### src/rtl/bcd_pkg.sv
// Shared BCD constants and helpers for the event counter.
// Latency: n/a (package only).
// Backpressure: n/a.
package bcd_pkg;

  localparam int BCD_W = 4;
  localparam logic [BCD_W-1:0] BCD_MAX = 4'd9;

  // True when a decade is at its top value and the next increment wraps it.
  function automatic logic bcd_is_max(input logic [BCD_W-1:0] digit);
    return digit == BCD_MAX;
  endfunction

endpackage

### src/rtl/bcd_digit.sv
// One BCD decade: counts 0..9 on inc_in and forwards the carry to the next decade.
// Latency: digit updates one clock after inc_in; inc_out is combinational.
// Backpressure: none; hold freezes the decade (used to saturate the whole chain).
module bcd_digit
  import bcd_pkg::*;
(
  input  logic             clk,
  input  logic             reset,
  input  logic             clear,
  input  logic             inc_in,
  input  logic             hold,
  output logic [BCD_W-1:0] digit,
  output logic             at_max,
  output logic             inc_out
);

  assign at_max  = bcd_is_max(digit);
  assign inc_out = inc_in & at_max;

  // Decade register: clear wins, otherwise step 0..9 and wrap to 0 after 9.
  always_ff @(posedge clk or posedge reset) begin
    if (reset) begin
      digit <= '0;
    end else if (clear) begin
      digit <= '0;
    end else if (inc_in && !hold) begin
      digit <= at_max ? '0 : digit + 4'd1;
    end
  end

endmodule

### src/rtl/bcd_event_counter.sv
// Counts rising edges of tick_in into a packed multi-decade BCD value with snapshot/overflow.
// Latency: count, overflow and carry_out update one clock after the edge that sees the tick rise.
// Backpressure: none; ticks arriving while enable=0 or clear=1 are dropped, not queued.
module bcd_event_counter
  import bcd_pkg::*;
#(
  parameter int DIGITS = 4,
  parameter int WRAP   = 1
) (
  input  logic                    clk,
  input  logic                    reset,
  input  logic                    tick_in,
  input  logic                    enable,
  input  logic                    clear,
  input  logic                    latch,
  output logic [BCD_W*DIGITS-1:0] count,
  output logic [BCD_W*DIGITS-1:0] snapshot,
  output logic                    overflow,
  output logic                    carry_out
);

  localparam logic WRAP_EN = (WRAP != 0);

  logic              tick_q;
  logic              inc;
  logic [DIGITS:0]   chain;
  logic [DIGITS-1:0] at_max_v;
  logic              all_max;
  logic              hold;
  logic              roll;

  assign inc      = tick_in & ~tick_q & enable;
  assign chain[0] = inc;
  assign all_max  = &at_max_v;
  // Saturating mode freezes every decade once the whole count reads all-9s.
  assign hold     = ~WRAP_EN & all_max;
  // The carry out of the top decade is exactly "increment while all-9s".
  assign roll     = chain[DIGITS];

  genvar gi;
  generate
    for (gi = 0; gi < DIGITS; gi++) begin : g_digit
      bcd_digit u_digit (
        .clk     (clk),
        .reset   (reset),
        .clear   (clear),
        .inc_in  (chain[gi]),
        .hold    (hold),
        .digit   (count[BCD_W*gi +: BCD_W]),
        .at_max  (at_max_v[gi]),
        .inc_out (chain[gi+1])
      );
    end
  endgenerate

  // Edge detector history; tracks tick_in regardless of enable/clear so a held tick counts once.
  always_ff @(posedge clk or posedge reset) begin
    if (reset) begin
      tick_q <= 1'b0;
    end else begin
      tick_q <= tick_in;
    end
  end

  // Sticky overflow and single-cycle rollover pulse; clear beats a coincident rollover.
  always_ff @(posedge clk or posedge reset) begin
    if (reset) begin
      overflow  <= 1'b0;
      carry_out <= 1'b0;
    end else if (clear) begin
      overflow  <= 1'b0;
      carry_out <= 1'b0;
    end else begin
      overflow  <= overflow | roll;
      carry_out <= roll & WRAP_EN;
    end
  end

  // Snapshot captures the pre-update count, independent of enable and clear.
  always_ff @(posedge clk or posedge reset) begin
    if (reset) begin
      snapshot <= '0;
    end else if (latch) begin
      snapshot <= count;
    end
  end

endmodule

### config.mk
export PLATFORM = ihp-sg13g2
export DESIGN_NAME = bcd_event_counter
export DESIGN_NICKNAME = d
export VERILOG_FILES = /design/src/rtl/bcd_pkg.sv /design/src/rtl/bcd_digit.sv /design/src/rtl/bcd_event_counter.sv
export SDC_FILE = /design/constraint.sdc
export NUM_CORES = 1
export LEC_CHECK = 0
export ABC_AREA = 1
export BUFFER_PORTS_ARGS = -buffer_cell sg13g2_buf_1
export CAP_MARGIN = 20
export CORE_ASPECT_RATIO = 1.2
export CORE_MARGIN = 25
export CORE_UTILIZATION = 55
export CTS_BUF_LIST = sg13g2_buf_2 sg13g2_buf_4 sg13g2_buf_8
export DETAILED_ROUTE_END_ITERATION = 12
export PLACE_DENSITY = 0.83
export RECOVER_POWER = 100
export SYNTH_ARGS = -nofsm -noshare
export SYNTH_HDL_FRONTEND = slang
export SYNTH_SLANG_ARGS = --single-unit
### constraint.sdc
create_clock -name clk -period 2.7 [get_ports clk]
set_clock_uncertainty 0.05 [all_clocks]
set_input_delay 0.135 -clock clk [delete_from_list [all_inputs] [get_ports clk]]
set_output_delay 0.135 -clock clk [all_outputs]
set_load 0.01 [all_outputs]
==> metrics.txt, run 1 <==
clk sinks=35; Slew Viols, Final=0; largest area contributor in the netlist=dfrbpq_1; Layout area overhead=16.2%; largest cells by area after synthesis=dfrbpq_1 58%, nand2_1 7.8%, nor2_1 6.8%; Synth top area share=0.577; Die ar.=15,300 µm²; Worst Path Required=2.76 ns; status=finished, final reports clean; Seq cells post-synth=35; Boundary Pins=40; DRC violations left=0; final hold vios=0; FP Rows=20; Hold Path Depth=2; drt wl/cell=21.9 µm; DRT Pass-1 Iters=4; nets=252; Final Cycle Share=0.472; XOR/XNOR Fraction of Synth Area=0.0195; hpwl dp=4260 µm; CP Capture Type=flop; non-filler cells, final=249; via count=1,359; top-count cell post-synth=dfrbpq_1; final setup TNS=0 ns; Max Fclk=785 MHz; Die Ht=131 µm; max-fanout violation count=0; Commonest cells post-synth=35 x dfrbpq_1, 32 x nand2_1, 28 x nor2_1, 21 x inv_1, 18 x a21oi_1; critical path fanouts, max=5; antenna-violating nets left=0; Cell variety after synth=20; Cells after Synth=190; # Max-Cap Violations=0; area of the mapped netlist=2970 µm²; drt total wl=5450 µm; Core Region=5010 µm²; final RePlAce weighted congestion=0.517; worst hold path type=in2reg; total power=1.02 mW; # H-tree levels=3; Reg2Reg Depth=7; # Taps=0; type of origin of the critical path=primary input; vias in the first global route=1,391; RSZ-0062 raised after global routing=false; mux cell area share after synthesis=0.00610; first-pass GRT wire length=8600 µm; share of layout cells above drive strength 1=0.0562; P_leak=106 nW; Clk Latency, worst-skew pair=0.22 ns; syn avg cell area=15.7 µm²; Synthesized Nets=196; Synth Warn #=1; Layout fillers=274; largest net degree at the start of global routing=9; Peak VDD IR=2.49 mV; Initial Util=0.594; Port Buffers=39; Clock Tree Buf Depth=2; Min Clock Period, post-route=1.27 ns; simple-gate share of the synthesized area=0.235; Top FF cell, synth=dfrbpq_1; chip width=117 µm; register area share after synthesis=0.577; drt via density=5.46; main combinational cell family by area after synthesis=simple AND/OR/NAND/NOR gates; Tot GR Track Use=0.0514; PwrDens=294 nW/µm²; critical path arrival=1.33 ns; Iteration-0 DRC Markers=104; root buf cell=buf_4; post-synthesis compound-gate area fraction=0.107; Hold WS=0.0934 ns; CTS tree=built; ANT cells=0; GRT overflow=0; TritonCTS Buffers=9; WS Path Type=in2reg; initial antenna violation count=0; Placed Cells incl. Taps=234; Clock Pin Slew Worst Setup and Hold Paths=0.04 ns; worst setup margin=1.43 ns; Worst Tran Pin Value=0.235 ns; Place WS=1.58 ns; Slew HR=0.906; final setup fails=0
==> sequential cells by signal, summed over array words and instances, names as in the netlist <==
| name | flops |
|---|---|
| g_digit.u_digit.digit | 16 |
| snapshot | 16 |
| tick_q | 1 |
| overflow | 1 |
| carry_out | 1 |
==> per-layer routing <==
metal | wire length [µm] | global-route usage | vias up
Metal4 | 126 | 0 | 0
Metal3 | 2240 | 0.0748 | 25
Metal2 | 3090 | 0.138 | 581
Metal5 | 0 | 0 | -
Metal1 | - | - | 753
==> worst paths after layout <==
path / to / from / slack, ns
hold / removal: snapshot[13]$_DFFE_PP0P_ / latch / 0.09
min in group asynchronous: g_digit[1].u_digit.digit[1]$_DFFE_PP0P_ / reset / 0.12
setup reg to reg: g_digit[3].u_digit.digit[0]$_DFFE_PP0P_ / tick_q$_DFF_PP0_ / 1.61
hold reg to reg: snapshot[4]$_DFFE_PP0P_ / snapshot[4]$_DFFE_PP0P_ / 0.25
setup / recovery: g_digit[3].u_digit.digit[0]$_DFFE_PP0P_ / tick_in / 1.43
max in group asynchronous: carry_out$_DFF_PP0_ / reset / 1.82
==> critical path, stage by stage <==
cell           delay, ns
dlygate4sd3_1       0.36
buf_1               0.10
nand3_1             0.19
nor2_1              0.16
nand3_1             0.14
nor2_1              0.13
nand2_1             0.07
nand2_1             0.04
==> kinds of logic after synthesis <==
kind of cell | after synthesis
flops | 35
simple gates | 87
xor+xnor | 4
compound gates | 35
mux | 1
buf+inv | 28
==> cell usage in the layout, fill, tap and decap left out <==
master and instances:
inv_1 26, inv_2 2, nor2_2 1, nand2b_1 1
nand2_2 1, nor2b_1 2, nand3_1 14, nor3_1 1
nand2b_2 1, mux2_1 1, or2_1 1, dfrbpq_1 35
nand4_1 2, dlygate4sd3_1 1, buf_1 49, nor2_1 30
o21ai_1 16, a22oi_1 1, nand2_1 33, xnor2_1 4
a21oi_1 18, buf_4 9
==> per-stage QoR <==
stage,area [µm²],util
floorplan,2970,-
global placement,3290,0.658
detailed placement,3290,0.658
CTS,3470,0.692
global route,3460,0.690
finish,3460,0.690
==> final cells by class <==
class / count / area [µm²] / share of cell area
Sequential cell: 35 / 1710 / 0.496
Multi-Input combinational cell: 127 / 1080 / 0.313
Timing Repair Buffer: 50 / 372 / 0.108
Clock buffer: 9 / 131 / 0.0378
Inverter: 23 / 129 / 0.0373
Clock inverter: 5 / 27.2 / 0.00787
==> repair_timing <==
action	4_1_cts	5_1_grt
gates resized for setup	0	0
setup buffers	0	0
hold buffers	1	0
endpoints found under the hold margin	1	0
==> power by group <==
group          internal (mW)  switching [mW]
Combinational         0.0159          0.0318
Sequential             0.716         0.00605
Clock                  0.127           0.119
Total                  0.859           0.156
Power figures use the tool's default switching activity.
==> inputs of run 2 (changes only) <==
Clock period 2.7 ns to 1.3 ns, I/O delays scaled along.
==> metrics.txt, run 2 (synthesis results as in run 1) <==
Die Ht=131 µm (unchanged); Die ar.=15,300 µm² (unchanged); # Taps=0 (unchanged); PwrDens=608 nW/µm² (+110%); WS Path Type=in2reg; Peak VDD IR=4.56 mV (+83%); Core Region=5010 µm² (unchanged); drt total wl=5630 µm (+3.2%); final core occ=0.695 (+0.00507); Multi-input gate area=1090 µm² (+0.34%); Clock Pin Slew Worst Setup and Hold Paths=0.04 ns (about the same); final RePlAce weighted congestion=0.515 (-0.37%); GRT overflow=0 (unchanged); Iteration-0 DRC Markers=111 (+6.7%); Worst Tran Pin Value=0.232 ns (-0.00320 ns); CTS tree=built; Worst Path Required=1.35 ns (-1.41 ns); largest registers=g_digit.u_digit.digit x16, snapshot x16; CP max stage delay=0.34 ns (-0.02 ns); first-pass GRT wire length=9110 µm (+5.9%); reg-to-reg slack, setup=0.19 ns (-1.42 ns); final hold vios=0 (unchanged); Boundary Pins=40 (unchanged); Port Buffers=39 (unchanged); ANT cells=0 (unchanged); Max Fclk=863 MHz; # Max-Cap Violations=0 (unchanged); Clock Tree Buf Depth=2 (unchanged); critical-path cell list=dlygate4sd3_1 > buf_1 > nand3_1 > nor2_1 > nand3_1 > nor2_2 > nand2b_2 > nand2_1; routed length on Metal4=87 µm (-31%); critical path arrival=1.21 ns (-0.12 ns); Reg2Reg Depth=7 (unchanged); status=finished, final reports clean; via count=1,405 (+3.4%); DRT Pass-1 Iters=4 (unchanged); worst hold path type=in2reg; share of layout cells above drive strength 1=0.0595 (+0.00330); most common cell after layout, fill and taps aside=buf_1; clk sinks=35 (unchanged); hpwl dp=4480 µm (+5.1%); Slew Viols, Final=0 (unchanged); CTS resizes=0 (unchanged); Slew HR=0.908 (+0.00128); Hold Path Origin=latch; number of hold buffers added after cts=1 (unchanged); type of origin of the critical path=primary input; Tot GR Track Use=0.0530 (+0.00164); nets=255 (+1.2%); largest net degree at the start of global routing=9 (unchanged); Layout area overhead=17.1%; Clk Latency, worst-skew pair=0.22 ns (about the same); DRC violations left=0 (unchanged); # H-tree levels=3 (unchanged); Min Clock Period, post-route=1.16 ns; final setup TNS=0 ns (unchanged); root buf cell=buf_4; Metal3 wire length=2360 µm (+5.3%); worst hold endpoint=snapshot[12]$_DFFE_PP0P_; RR Endpoint=g_digit[2].u_digit.digit[2]$_DFFE_PP0P_; initial antenna violation count=0 (unchanged); Hold Path Depth=2 (unchanged); critical path fanouts, max=5 (unchanged); commonest cells after routing, fill and taps aside=52 x buf_1, 35 x dfrbpq_1, 32 x nand2_1; Final Cycle Share=0.891; Initial Util=0.594 (unchanged); storage element area=1710 µm² (unchanged); antenna-violating nets left=0 (unchanged); vias in the first global route=1,431 (+2.9%); P_leak=107 nW (+0.37%); CP Capture Type=flop; RSZ-0062 raised after global routing=false; final setup fails=0 (unchanged); wl on Metal2=3180 µm (+3.1%); max-fanout violation count=0 (unchanged); FP Rows=20 (unchanged); drt via density=5.58 (+2.2%); Layout fillers=272 (-0.73%); TritonCTS Buffers=9 (unchanged); Critical-path top delay cell=dlygate4sd3_1; Reg-to-Reg Start=g_digit[0].u_digit.digit[1]$_DFFE_PP0P_; Critical Path Most Common Cell=nand3_1; chip width=117 µm (unchanged); postcts setup bufs=0 (unchanged); drt wl/cell=22.3 µm (+2.0%)
## run 2: report_power, final
group          internal, mW  switching, mW
registers              1.49         0.0109
clock network         0.265          0.252
logic                0.0343         0.0686
total                  1.79          0.331
## run 2: worst max-delay path, delay by kind of cell
kind / cells / cell delay (ns)
simple gates: 6 / 0.71
buf+inv: 2 / 0.43
## run 2: cell type report
cell class	count	area share
Sequential cell	35	0.492
Multi-Input combinational cell	127	0.312
Inverter	23	0.0370
Clock buffer	9	0.0375
Clock inverter	5	0.00782
Timing Repair Buffer	53	0.113
## run 2: per-layer routing
metal,vias to the layer above,share of wire,GRT usage
Metal1,759,-,-
Metal5,-,0,0
Metal3,19,0.42,0.0781
Metal4,0,0.015,0
Metal2,627,0.57,0.141
## run 2: metrics by stage
stage	power (mW)	instance area (µm²)	worst slack, ns	hold slack [ns]	cells
3_5_place_dp	1.62	3320	0.243	0.142	237
5_1_grt	2.19	3480	0.0398	0.0565	252
4_1_cts	2.13	3490	0.159	0.0397	252
2_1_floorplan	1.57	2970	0.370	0.0472	190
6_report	2.12	3480	0.141	0.0429	252
3_3_place_gp	1.62	3320	0.260	0.132	237
## run 2: worst max-delay path by stage
stage                                                         end  cells after the start                               startpoint
after floorplan                               carry_out$_DFF_PP0_                      1                                    reset
after global placement    g_digit[3].u_digit.digit[3]$_DFFE_PP0P_                      7  g_digit[2].u_digit.digit[1]$_DFFE_PP0P_
after detailed placement  g_digit[3].u_digit.digit[3]$_DFFE_PP0P_                      7  g_digit[2].u_digit.digit[1]$_DFFE_PP0P_
after CTS                 g_digit[3].u_digit.digit[3]$_DFFE_PP0P_                      8                                  tick_in
after global routing                           overflow$_DFF_PP0_                      8                                  tick_in
final                                          overflow$_DFF_PP0_                      8                                  tick_in
